`src/rtl/rca_commit_unit.sv`:
```
// rtl/rca_commit_unit.sv - RCA result buffer and one-per-cycle retire/writeback stage
// Results queue in order, retire on rf_grant, and reach the register file one cycle later.
module rca_commit_unit #(
  parameter int NUM_WRITE_PORTS = 2,
  parameter int ID_W            = 3,
  parameter int FIFO_DEPTH      = 4,
  parameter int XLEN            = 32
) (
  input  logic                            clk,
  input  logic                            rst_n,
  input  logic                            result_valid,
  output logic                            result_ready,
  input  logic [ID_W-1:0]                 result_id,
  input  logic [NUM_WRITE_PORTS*XLEN-1:0] result_data,
  input  logic [NUM_WRITE_PORTS-1:0]      result_we,
  input  logic                            rf_grant,
  output logic                            rca_retired,
  output logic [ID_W-1:0]                 rca_id_retiring,
  input  logic [NUM_WRITE_PORTS*5-1:0]    rca_retired_rd_addrs,
  input  logic [ID_W-1:0]                 rca_id_for_rds,
  output logic [NUM_WRITE_PORTS-1:0]      rf_we,
  output logic [NUM_WRITE_PORTS*5-1:0]    rf_waddr,
  output logic [NUM_WRITE_PORTS*XLEN-1:0] rf_wdata,
  output logic                            rf_clear_inuse,
  output logic [$clog2(FIFO_DEPTH):0]     fifo_count,
  output logic                            dup_id_error
);

  localparam int PTR_W = $clog2(FIFO_DEPTH);
  localparam int CNT_W = PTR_W + 1;

  logic [ID_W-1:0]                 id_q   [FIFO_DEPTH];
  logic [ID_W-1:0]                 id_d   [FIFO_DEPTH];
  logic [NUM_WRITE_PORTS*XLEN-1:0] data_q [FIFO_DEPTH];
  logic [NUM_WRITE_PORTS*XLEN-1:0] data_d [FIFO_DEPTH];
  logic [NUM_WRITE_PORTS-1:0]      we_q   [FIFO_DEPTH];
  logic [NUM_WRITE_PORTS-1:0]      we_d   [FIFO_DEPTH];
  logic [FIFO_DEPTH-1:0]           slot_valid_q, slot_valid_d;
  logic [PTR_W-1:0]                wr_ptr_q, wr_ptr_d;
  logic [PTR_W-1:0]                rd_ptr_q, rd_ptr_d;
  logic [CNT_W-1:0]                count_q, count_d;

  logic                            wb_valid_q, wb_valid_d;
  logic [ID_W-1:0]                 wb_id_q, wb_id_d;
  logic [NUM_WRITE_PORTS*XLEN-1:0] wb_data_q, wb_data_d;
  logic [NUM_WRITE_PORTS-1:0]      wb_we_q, wb_we_d;
  logic [NUM_WRITE_PORTS*5-1:0]    wb_addr_q, wb_addr_d;
  logic                            wb_match_q, wb_match_d;
  logic                            dup_q, dup_d;

  logic empty, full, push, retire, dup_hit;
  logic [ID_W-1:0] head_id;
  logic [NUM_WRITE_PORTS-1:0] base_we;

  assign empty   = (count_q == '0);
  assign full    = (count_q == CNT_W'(FIFO_DEPTH));
  assign push    = result_valid & ~full;
  assign retire  = ~empty & rf_grant;
  assign head_id = id_q[rd_ptr_q];

  // Duplicate check covers both buffered entries and the result sitting in writeback.
  always_comb begin
    dup_hit = wb_valid_q && (wb_id_q == result_id);
    for (int k = 0; k < FIFO_DEPTH; k++) begin
      if (slot_valid_q[k] && (id_q[k] == result_id)) dup_hit = 1'b1;
    end
  end

  always_comb begin
    id_d         = id_q;
    data_d       = data_q;
    we_d         = we_q;
    slot_valid_d = slot_valid_q;
    wr_ptr_d     = wr_ptr_q;
    rd_ptr_d     = rd_ptr_q;
    count_d      = count_q;
    wb_valid_d   = retire;
    wb_id_d      = wb_id_q;
    wb_data_d    = wb_data_q;
    wb_we_d      = wb_we_q;
    wb_addr_d    = wb_addr_q;
    wb_match_d   = wb_match_q;
    dup_d        = dup_q | (push & dup_hit);

    if (push) begin
      id_d[wr_ptr_q]         = result_id;
      data_d[wr_ptr_q]       = result_data;
      we_d[wr_ptr_q]         = result_we;
      slot_valid_d[wr_ptr_q] = 1'b1;
      wr_ptr_d               = wr_ptr_q + PTR_W'(1);
    end

    if (retire) begin
      slot_valid_d[rd_ptr_q] = 1'b0;
      rd_ptr_d               = rd_ptr_q + PTR_W'(1);
      wb_id_d                = head_id;
      wb_data_d              = data_q[rd_ptr_q];
      wb_we_d                = we_q[rd_ptr_q];
      wb_addr_d              = rca_retired_rd_addrs;
      wb_match_d             = (rca_id_for_rds == head_id);
    end

    case ({push, retire})
      2'b10:   count_d = count_q + CNT_W'(1);
      2'b01:   count_d = count_q - CNT_W'(1);
      default: count_d = count_q;
    endcase
  end

  always_ff @(posedge clk or negedge rst_n) begin
    if (!rst_n) begin
      for (int k = 0; k < FIFO_DEPTH; k++) begin
        id_q[k]   <= '0;
        data_q[k] <= '0;
        we_q[k]   <= '0;
      end
      slot_valid_q <= '0;
      wr_ptr_q     <= '0;
      rd_ptr_q     <= '0;
      count_q      <= '0;
      wb_valid_q   <= 1'b0;
      wb_id_q      <= '0;
      wb_data_q    <= '0;
      wb_we_q      <= '0;
      wb_addr_q    <= '0;
      wb_match_q   <= 1'b0;
      dup_q        <= 1'b0;
    end else begin
      id_q         <= id_d;
      data_q       <= data_d;
      we_q         <= we_d;
      slot_valid_q <= slot_valid_d;
      wr_ptr_q     <= wr_ptr_d;
      rd_ptr_q     <= rd_ptr_d;
      count_q      <= count_d;
      wb_valid_q   <= wb_valid_d;
      wb_id_q      <= wb_id_d;
      wb_data_q    <= wb_data_d;
      wb_we_q      <= wb_we_d;
      wb_addr_q    <= wb_addr_d;
      wb_match_q   <= wb_match_d;
      dup_q        <= dup_d;
    end
  end

  // x0 is never written; when two ports share an rd the highest-index one wins.
  always_comb begin
    for (int i = 0; i < NUM_WRITE_PORTS; i++) begin
      base_we[i] = wb_valid_q & wb_we_q[i] & (wb_addr_q[i*5 +: 5] != 5'd0);
    end
    rf_we = base_we;
    for (int i = 0; i < NUM_WRITE_PORTS; i++) begin
      for (int j = i + 1; j < NUM_WRITE_PORTS; j++) begin
        if (base_we[j] && (wb_addr_q[j*5 +: 5] == wb_addr_q[i*5 +: 5])) rf_we[i] = 1'b0;
      end
    end
  end

  assign result_ready    = ~full;
  assign rca_retired     = retire;
  assign rca_id_retiring = empty ? '0 : head_id;
  assign rf_waddr        = wb_addr_q;
  assign rf_wdata        = wb_data_q;
  assign rf_clear_inuse  = wb_valid_q & wb_match_q;
  assign fifo_count      = count_q;
  assign dup_id_error    = dup_q;

endmodule

```
`config.mk`:
```
export PLATFORM = ihp-sg13g2
export DESIGN_NAME = rca_commit_unit
export DESIGN_NICKNAME = d
export VERILOG_FILES = /design/src/rtl/rca_commit_unit.sv
export SDC_FILE = /design/constraint.sdc
export NUM_CORES = 1
export LEC_CHECK = 0
export BUFFER_PORTS_ARGS = -buffer_cell sg13g2_buf_2
export CAP_MARGIN = 5
export CORE_MARGIN = 20
export CORE_UTILIZATION = 43
export CTS_CLUSTER_SIZE = 6
export DETAILED_ROUTE_END_ITERATION = 6
export GPL_ROUTABILITY_DRIVEN = 0
export PLACE_DENSITY = 0.6
export SLEW_MARGIN = 10
export SYNTH_ARGS = -nofsm -noshare
export SYNTH_HDL_FRONTEND = slang
export SYNTH_SLANG_ARGS = --single-unit
```
`constraint.sdc`:
```
create_clock -name clk -period 1.25 [get_ports clk]
set_clock_uncertainty 0.05 [all_clocks]
set_input_delay 0.0625 -clock clk [delete_from_list [all_inputs] [get_ports clk]]
set_output_delay 0.0625 -clock clk [all_outputs]
set_load 0.01 [all_outputs]
```
==> results of run 1 <==
[per-stage QoR]
stage	hold WS (ps)	area [µm²]	setup slack, ps	power (µW)
after global placement	182	32500	-46.6	39300
after floorplan	108	29200	79.9	34600
after global routing	112	39300	-127	56900
final	135	39300	-3.34	54700
after CTS	102	38200	-69.8	53700
after detailed placement	187	32500	-366	39500
[state kept, by name, indices dropped and copies added, names as in the netlist]
signal / flops
wb_id_q: 3
data_q: 256
rd_ptr_q: 2
dup_id_error: 1
wb_valid_q: 1
slot_valid_q: 4
fifo_count: 3
wr_ptr_q: 2
rf_wdata: 64
wb_match_q: 1
wb_we_q: 2
id_q: 12
we_q: 8
rf_waddr: 10
[worst register-to-register path, delay by kind of cell, from the launching register on]
| family | cells | stage delay (ps) |
|---|---|---|
| buffers and inverters | 6 | 480 |
| and+or+nand+nor | 3 | 260 |
| DFF | 1 | 190 |
| AOI/OAI and AO/OA | 2 | 140 |
[cell type report]
cell class,count,share of cell area [%]
clock buffer,82,9.34
inverter,9,0.198
sequential,369,46.0
timing repair buffer,525,18.4
multi-input combinational,705,26.1
[cells by family after synthesis]
group / count (synthesis) / share of synthesized area, %
compound gates: 213 / 7.92
xor+xnor: 30 / 1.49
buf+inv: 93 / 3.48
flops: 369 / 61.8
mux: 356 / 22.3
simple gates: 106 / 2.98
[placed cells by master, fill, tap and decap left out, drive strengths merged]
cell / count
nor2b: 4
mux4: 3
a21oi: 7
or2: 1
nor2: 5
nor3: 6
nand2: 73
dfrbpq: 369
inv: 9
mux2: 353
and2: 2
nand3: 2
buf: 521
dlygate4sd3: 86
xnor2: 25
a221oi: 1
xor2: 5
nand3b: 1
a22oi: 68
nand2b: 2
nor4: 3
a21o: 69
o21ai: 68
nand4: 6
and4: 1
[power by group]
part	switching, µW	total (µW)	internal (µW)
clock	3950	13300	9390
sequential	2100	26200	24100
combinational	5800	15100	9300
[worst paths after layout]
check / endpoint / slack (ps)
min in group asynchronous: data_q[147]$_DFFE_PN0P_ / 300
max: rf_we[0] / -3
min reg2reg: slot_valid_q[1]$_DFF_PN0_ / 240
max reg2reg: rf_wdata[8]$_DFFE_PN0P_ / 10
min: rd_ptr_q[0]$_DFFE_PN0P_ / 140
max in group asynchronous: rd_ptr_q[0]$_DFFE_PN0P_ / 290
[per-layer routing]
metal / global-route usage [%] / up-vias / routed length (µm)
Metal5: 0 / - / 28
Metal4: 0.271 / 2 / 771
Metal3: 13.8 / 91 / 26400
Metal2: 19.9 / 5187 / 31200
Metal1: - / 5587 / -
[repair_timing]
| action | in CTS | in global routing |
|---|---|---|
| endpoints found under the setup margin | 156 | 315 |
| hold buffers | 86 | 0 |
| hold endpoints to repair | 292 | 0 |
| setup buffers | 29 | 21 |
| pin swaps | 8 | 13 |
| resized for setup | 63 | 141 |
==> run summary, run 1 <==
Max cap viols -> 0
IO Pins -> 172
Register area -> 18100 µm²
WP data arrival -> 1140 ps
CP max FO -> 4
CP Capture Type -> output pin
DR vias -> 10867
Worst Reg-to-Reg Cells -> 11
CP max stage cell -> dfrbpq_2
Final hold vios -> 0
Dpl cells -> 1487
Largest net degree at the start of global routing -> 17
Final worst-path cycle share -> 100%
GR Overflow Total -> 0
Synth Register Bits -> 369
Mapped Nets -> 1253
WP depth -> 5
CTS HTree Levels -> 4
Largest area contributor in the netlist -> dfrbpq_1
Worst Path Buf+Inv -> 1
Tmin final -> 1250 ps
Final Util -> 58.8%
Post-Layout Cell Count -> 1690
Antenna diodes -> 0
Multi-input logic area -> 10300 µm²
Fin. max-slew vios -> 0
Detailed-route vias per instance -> 6.43
Drt wl/cell -> 34.5 µm
Mapped Cells -> 1167
Hold Crit Class -> in -> reg
Filler instances -> 3194
Critical path startpoint category -> register
Global-route wire length before repair -> 87900 µm
Maximum clock path buffer count -> 3
Hold path cells -> 7
Initial antenna violation count -> 0
Leakage power -> 2.13 µW
Vias in the first global route -> 12070
Pre-Repair DR Iteration Count -> 5
Ratio of cells with drive above 1 in the final layout -> 27.6%
CTS tree -> built
Count leader, synth -> dfrbpq_1
Mean Syn Cell Area -> 25.1 µm²
CORE AREA -> 66900 µm²
TAP cells -> 0
Critical path cell sequence -> xnor2_1 -> nand3_1 -> nor3_2 -> a221oi_1 -> buf_2
Post-route ant nets -> 0
Die Footprint -> 90500 µm²
Crit-path max cell delay -> 210 ps
DR iter-0 viols -> 376
DRC viols -> 0
Ys flop type -> dfrbpq_1
Post-synth cell types -> 32
Buffers on Ports -> 171
RSZ-0062 raised after global routing -> yes
Total routed wirelength -> 58400 µm
Post-synth top area share -> 61.8%
Failing checks -> fanout limit, setup timing
Clock sink total -> 369
Starting density of the core -> 43.7%
Pwr/cell area -> 1390 nW/µm²
Synth top cells by count -> 369 x dfrbpq_1, 353 x mux2_1, 72 x nand2_1
Setup CP Type -> reg -> out
Syn. warnings -> 1
All-layer global routing usage -> 8.33%
Final critical-path setup slack -> -3.34 ps
Top delay family on crit path -> simple AND/OR/NAND/NOR gates
DP Wirelength -> 42400 µm
Chip Width -> 301 µm
Max-fanout violation count -> 1
Worst slew margin relative to its limit -> 90.2%
Fin nets -> 1775
Peak Freq -> 798 MHz
Setup violations, final -> 1
Critical path required time -> 1140 ps
Clock transition at the registers of the reported paths -> 20 ps
Outcome -> finished, violations left
Layout area overhead -> 34.6%
CP startpoint -> rf_waddr[5]$_DFFE_PN0P_
Worst-Skew Late Latency -> 400 ps
R2R Path Start -> fifo_count[0]$_DFFE_PN0P_
Synth Cell Area -> 29200 µm²
Post-synthesis sequential area ratio -> 61.8%
Slew @ Worst Pin -> 245 ps
FP Rows -> 68
Hold Crit Start -> rf_grant
Top cells by area, synth -> dfrbpq_1 62%, mux2_1 22%, a21o_1 3.0%
CTS Root Cell -> buf_8
Die height -> 301 µm
Maximum vdd drop -> 21.3 mV
TNS Setup -> -3.34 ps
CTS Buf Count -> 79
No activity file was read; power rests on OpenSTA's default activity.
==> inputs of run 2 (changes only) <==
==> constraint.sdc (replaced) <==
create_clock -name clk -period 1.25 [get_ports clk]
set_clock_uncertainty 0.05 [all_clocks]
set_input_delay 0.1875 -clock clk [delete_from_list [all_inputs] [get_ports clk]]
set_output_delay 0.1875 -clock clk [all_outputs]
set_load 0.01 [all_outputs]
==> run 2 against run 1 <==
Net effect:
- the flow still finishes with violations (fanout limit, setup timing)
- final cell count up 0.12%
- sequential cell count stayed put
- setup slack got worse by 140 ps
- sequential share of layout area decreased by 0.79 points
- hold slack worse by 84 ps
- largest power group unchanged
- register-to-register slack hardly changed
- non-clock buffer count up 2
- critical endpoint unchanged
==> run summary, run 2 (synthesized netlist as in run 1, its figures left out) <==
Sw Share -> 21.5% (-0.14 points)
Post-Layout Cell Count -> 1692 (+0.12%)
WP data arrival -> 1150 ps (about the same)
Buffers on Ports -> 171 (unchanged)
Failing checks -> fanout limit, setup timing
Pre-Repair DR Iteration Count -> 4 (-1)
Clock sink total -> 369 (unchanged)
CTS Buf Count -> 79 (unchanged)
Initial antenna violation count -> 0 (unchanged)
Maximum clock path buffer count -> 3 (unchanged)
DR vias -> 10588 (-2.6%)
CP max stage cell -> dfrbpq_2
TAP cells -> 0 (unchanged)
Starting density of the core -> 43.7% (unchanged)
Commonest non-fill, non-tap cell in the layout -> dfrbpq_1
CTS Root Cell -> buf_8
Leakage power -> 2.12 µW (-0.34%)
Chip Width -> 301 µm (unchanged)
DR iter-0 viols -> 463 (+23%)
Outcome -> finished, violations left
WL Metal4 -> 416 µm (-46%)
Ratio of cells with drive above 1 in the final layout -> 28.3% (+0.62 points)
Maximum vdd drop -> 37.3 mV (+76%)
Clock transition at the registers of the reported paths -> 20 ps (about the same)
R2R Path Start -> fifo_count[1]$_DFFE_PN0P_
DRC viols -> 0 (unchanged)
Most frequent cells in the layout -> 358 x dfrbpq_1, 353 x mux2_1, 225 x buf_2
Worst slew margin relative to its limit -> 89.6% (-0.57 points)
Final worst-path cycle share -> 111% (+11 points)
Max cap viols -> 0 (unchanged)
Global-route wire length before repair -> 87400 µm (-0.58%)
CORE AREA -> 66900 µm² (unchanged)
Die Footprint -> 90500 µm² (unchanged)
Worst Reg-to-Reg Cells -> 9 (-2)
Fin nets -> 1777 (+0.11%)
Final critical-path setup slack -> -142 ps (-139 ps)
RSZ-0062 raised after global routing -> yes
Tmin final -> 1390 ps (+139 ps)
Dpl cells -> 1488 (+0.067%)
Setup CP Type -> reg -> out
CP Capture Type -> output pin
Clk pwr share -> 24.3% (about the same)
Vias in the first global route -> 11833 (-2.0%)
R2r setup slk -> 0 ps (about the same)
Detailed-route vias per instance -> 6.26 (-2.7%)
DP Wirelength -> 41100 µm (-3.0%)
Critical path cell sequence -> nor4_2 -> a21oi_2 -> a221oi_1 -> buf_2
Critical path required time -> 1010 ps (-130 ps)
Top reg by flops -> data_q
Overall power -> 55200 µW (+0.99%)
GR Overflow Total -> 0 (unchanged)
Worst Path Buf+Inv -> 1 (unchanged)
IO Pins -> 172 (unchanged)
Final Util -> 59.9% (+1.0 points)
CTS tree -> built
CTS HTree Levels -> 4 (unchanged)
Psw -> 11900 µW (+0.34%)
Hold Crit Class -> in -> async
FF-to-FF End -> rf_wdata[32]$_DFFE_PN0P_
Int Power -> 43300 µW (+1.2%)
Comb pwr share -> 28.3% (+0.7 points)
Max-fanout violation count -> 1 (unchanged)
Layout area overhead -> 36.9%
Crit-path max cell delay -> 190 ps (-20 ps)
Fin. max-slew vios -> 0 (unchanged)
CP max FO -> 3 (-1)
Slew @ Worst Pin -> 260 ps (+14.4 ps)
WP depth -> 4 (-1)
Drt wl/cell -> 34.0 µm (-1.5%)
Sequential Power Share -> 47.4% (-0.5 points)
Peak Freq -> 718 MHz (-10%)
Worst-Skew Late Latency -> 400 ps (about the same)
Routed length on Metal3 -> 26200 µm (-0.93%)
Post-route ant nets -> 0 (unchanged)
Total routed wirelength -> 57600 µm (-1.4%)
Pwr/cell area -> 1380 nW/µm² (-0.74%)
Max reg flops -> 256 (unchanged)
Antenna diodes -> 0 (unchanged)
Top delay family on crit path -> compound AO/OA/AOI/OAI gates
Final hold vios -> 0 (unchanged)
Largest net degree at the start of global routing -> 17 (unchanged)
FP Rows -> 68 (unchanged)
Die height -> 301 µm (unchanged)
Critical path startpoint category -> register
Setup violations, final -> 6 (+5)
All-layer global routing usage -> 8.28% (-0.045 points)
Metal2 WL -> 31000 µm (-0.60%)
run 2: cell count changes in the layout (fill, tap and decap cells not counted), sizes merged:
cell / change
buf: +6
dlygate4sd3: -4
run 2: stage by stage:
stage	setup WS, ps	hold slack (ps)	instance area [µm²]	setup TNS [ps]
after global placement	-108	226	32600	-2720
after CTS	-177	9.12	38800	-2540
after detailed placement	-175	234	32600	-5160
after floorplan	79.9	213	29200	0
final	-142	51.6	40000	-407
after global routing	-224	22.2	40000	-7700
run 2: area by class of cell:
cell class                      instances  area [µm²]
Clock buffer                           82        3680
Fill cell                            3102       26800
Inverter                                9        78.0
Multi-Input combinational cell        705       10300
Sequential cell                       369       18100
Timing Repair Buffer                  527        7930
run 2: power groups by stage:
stage                     Sequential [µW]  Combinational (µW)  Clock, µW
after detailed placement            26300               13300          0
after floorplan                     25800                8800          0
after global placement              26200               13100          0
final                               26200               15600      13400
after global routing                26600               16900      14000
after CTS                           26200               14600      13500
run 2: how the worst max path moves through the flow:
stage	startpoint	end
after detailed placement	fifo_count[2]$_DFFE_PN0P_	rf_wdata[48]$_DFFE_PN0P_
after floorplan	fifo_count[0]$_DFFE_PN0P_	id_q[11]$_DFFE_PN0P_
after global routing	rf_waddr[6]$_DFFE_PN0P_	rf_we[0]
after global placement	fifo_count[2]$_DFFE_PN0P_	rf_waddr[7]$_DFFE_PN0P_
after CTS	rf_waddr[6]$_DFFE_PN0P_	rf_we[0]
final	rf_waddr[5]$_DFFE_PN0P_	rf_we[0]
run 2: per-layer routing:
| metal | part of all wire (%) | global-route usage (%) |
|---|---|---|
| Metal5 | 0 | 0 |
| Metal4 | 0.72 | 0.0285 |
| Metal3 | 45 | 13.8 |
| Metal2 | 54 | 19.9 |
run 2: worst register-to-register path, delay by kind of cell, from the launching register on:
| kind | cells | stage delay (ps) |
|---|---|---|
| AOI/OAI and AO/OA | 1 | 100 |
| buffers and inverters | 5 | 520 |
| DFF | 1 | 190 |
| and+or+nand+nor | 3 | 260 |
run 2: repair_timing:
action | in CTS | in global routing
hold buffers | 82 | 0
pin swaps | 28 | 35
gates resized for setup | 111 | 111
setup endpoints to repair | 128 | 343
setup buffers | 40 | 26
endpoints found under the hold margin | 288 | 0
==> inputs of run 3 (changes only) <==
--- a/config.mk
+++ b/config.mk
@@ -5,14 +5,14 @@
 export SDC_FILE = /design/constraint.sdc
 export NUM_CORES = 1
 export LEC_CHECK = 0
-export BUFFER_PORTS_ARGS = -buffer_cell sg13g2_buf_2
 export CAP_MARGIN = 5
 export CORE_MARGIN = 20
 export CORE_UTILIZATION = 43
 export CTS_CLUSTER_SIZE = 6
 export DETAILED_ROUTE_END_ITERATION = 6
+export DONT_BUFFER_PORTS = 1
 export GPL_ROUTABILITY_DRIVEN = 0
-export PLACE_DENSITY = 0.6
+export PLACE_DENSITY = 0.57
 export SLEW_MARGIN = 10
 export SYNTH_ARGS = -nofsm -noshare
 export SYNTH_HDL_FRONTEND = slang
==> run 3 against run 2 <==
Net effect:
- the run ends with hold timing, fanout limit, setup timing unresolved
- clock power barely moved
- clock-buffer cell count unchanged
- first-iteration DRC count down 27%
- critical path type unchanged
- critical endpoint unchanged
- largest cell class unchanged
==> run summary, run 3 (synthesized netlist as in run 1, its figures left out) <==
Total routed wirelength -> 54800 µm (-4.9%)
DRC viols -> 0 (unchanged)
Final Util -> 56.0% (-3.9 points)
CORE AREA -> 66900 µm² (unchanged)
FF-to-FF End -> rf_wdata[7]$_DFFE_PN0P_
CTS Buf Count -> 79 (unchanged)
Fin. max-slew vios -> 0 (unchanged)
FP Rows -> 68 (unchanged)
Metal4 Resource Use GR -> 0% (-0.029 points)
Tmin final -> 1390 ps (+2.13 ps)
Routing usage on Metal2 -> 18.0% (-1.9 points)
Antenna diodes -> 0 (unchanged)
R2R Path Start -> fifo_count[0]$_DFFE_PN0P_
Top reg by flops -> data_q
Critical path required time -> 1010 ps (about the same)
Worst Reg-to-Reg Cells -> 10 (+1)
Commonest non-fill, non-tap cell in the layout -> dfrbpq_1
Worst slew margin relative to its limit -> 77.6% (-12 points)
Most frequent cells in the layout -> 356 x dfrbpq_1, 353 x mux2_1, 111 x buf_16
Critical path startpoint category -> register
CP max FO -> 4 (+1)
TAP cells -> 0 (unchanged)
Slew @ Worst Pin -> 561 ps (+302 ps)
Overall power -> 54000 µW (-2.2%)
Chip Width -> 301 µm (unchanged)
Peak Freq -> 717 MHz (-0.15%)
Pwr/cell area -> 1440 nW/µm² (+4.7%)
Int Power -> 42500 µW (-1.9%)
DR iter-0 viols -> 336 (-27%)
Clk pwr share -> 24.9% (+0.6 points)
Layout area overhead -> 28.0%
Filler instances -> 3228 (+4.1%)
Psw -> 11500 µW (-3.2%)
All-layer global routing usage -> 7.82% (-0.46 points)
Outcome -> finished, violations left
Failing checks -> hold timing, fanout limit, setup timing
DR vias -> 9800 (-7.4%)
Drt wl/cell -> 37.7 µm (+11%)
Setup violations, final -> 72 (+66)
Vias in the first global route -> 10945 (-7.5%)
Max-fanout violation count -> 1 (unchanged)
Clock transition at the registers of the reported paths -> 20 ps (about the same)
GR Overflow Total -> 0 (unchanged)
Max cap viols -> 0 (unchanged)
Die height -> 301 µm (unchanged)
Maximum clock path buffer count -> 3 (unchanged)
Sequential Power Share -> 49.2% (+1.8 points)
Final critical-path setup slack -> -144 ps (-2.13 ps)
Final hold slack -> -102 ps (-153 ps)
Initial antenna violation count -> 0 (unchanged)
Max reg flops -> 256 (unchanged)
Starting density of the core -> 43.7% (unchanged)
Die Footprint -> 90500 µm² (unchanged)
Clock sink total -> 369 (unchanged)
Fin nets -> 1536 (-14%)
Buffers on Ports -> 0 (-100%)
CP Capture Type -> output pin
Hold Crit Class -> in -> async
Final hold vios -> 46 (+46)
Sw Share -> 21.3% (-0.23 points)
Largest net degree at the start of global routing -> 370 (+353)
Detailed-route vias per instance -> 6.75 (+7.9%)
Ratio of cells with drive above 1 in the final layout -> 18.1% (-10 points)
Pre-Repair DR Iteration Count -> 4 (unchanged)
Post-route ant nets -> 0 (unchanged)
CTS HTree Levels -> 4 (unchanged)
Comb pwr share -> 26.0% (-2.3 points)
R2r setup slk -> -70 ps (-70 ps)
Global route hottest layer -> Metal2
WP data arrival -> 1160 ps (about the same)
DP Wirelength -> 37100 µm (-9.7%)
Final worst-path cycle share -> 112% (+0.17 points)
Global-route wire length before repair -> 82100 µm (-6.0%)
Worst-Skew Late Latency -> 400 ps (about the same)
Setup CP Type -> reg -> out
Routing usage on Metal3 -> 13.7% (-0.15 points)
RSZ-0062 raised after global routing -> yes
CTS Root Cell -> buf_8
Maximum vdd drop -> 20.0 mV (-47%)
IO Pins -> 172 (unchanged)
CTS tree -> built
Leakage power -> 2.23 µW (+5.4%)
-- run 3: changes by cell type in the layout (fill, tap and decap cells not counted), moves of 3 or more --
cell / before / now
buf_4: 18 / 10
buf_8: 65 / 74
nand2_2: 18 / 7
buf_2: 225 / 31
nand2_1: 55 / 66
dlygate4sd3_1: 82 / 85
buf_1: 92 / 57
buf_16: 127 / 111
-- run 3: per-layer routing --
| layer | part of all wire, % | vias to the layer above | wire length, µm |
|---|---|---|---|
| Metal1 | - | 5086 | - |
| Metal4 | 0.72 | 0 | 392 |
| Metal5 | 0 | - | 0 |
| Metal2 | 52 | 4665 | 28500 |
| Metal3 | 47 | 49 | 25900 |
-- run 3: cell type report --
class                      count  area (µm²)  area share [%]
clock buffer                  82        3680            9.82
inverter                       9        78.0           0.209
multi-input combinational    705       10200            27.3
sequential                   369       18100            48.4
timing repair buffer         286        5330            14.3
-- run 3: worst max path at each step --
stage,depth (start not counted),from,slack [ps],end
3_3_place_gp,6,fifo_count[1]$_DFFE_PN0P_,-30,data_q[229]$_DFFE_PN0P_
5_1_grt,4,rf_waddr[5]$_DFFE_PN0P_,-230,rf_we[0]
3_5_place_dp,9,fifo_count[0]$_DFFE_PN0P_,-90,rf_wdata[25]$_DFFE_PN0P_
2_1_floorplan,7,fifo_count[0]$_DFFE_PN0P_,80,id_q[11]$_DFFE_PN0P_
4_1_cts,3,rf_waddr[6]$_DFFE_PN0P_,-160,rf_we[0]
6_report,4,rf_waddr[9]$_DFFE_PN0P_,-140,rf_we[0]
-- run 3: power by group through the flow --
stage | registers [µW] | logic (µW) | clock network, µW
after global placement | 26600 | 11900 | 0
after detailed placement | 26700 | 12000 | 0
final | 26500 | 14000 | 13400
after CTS | 26600 | 13100 | 13500
after global routing | 27100 | 15100 | 14000
after floorplan | 25800 | 8800 | 0
-- run 3: metrics by stage --
step	std cells	TNS, ps	instance area [µm²]	setup WS [ps]	hold WS [ps]
2_1_floorplan	1167	0	29200	79.9	213
3_3_place_gp	1235	-369	30400	-28.5	236
3_5_place_dp	1237	-1470	30400	-88.7	240
4_1_cts	1422	-2740	36300	-161	57.5
5_1_grt	1451	-15330	37400	-233	152
6_report	1451	-2380	37400	-144	-102
-- run 3: worst max-delay path: stages, from the launching register on --
cell      delay [ps]
dfrbpq_2         230
xnor2_1          110
nand3_1          140
nor3_2           130
a221oi_1         160
-- run 3: repair_timing --
item	4_1_cts	5_1_grt
gates resized for setup	101	79
endpoints found under the setup margin	121	337
hold buffers	84	1
endpoints found under the hold margin	289	1
pin swaps	44	37
setup buffers	22	37
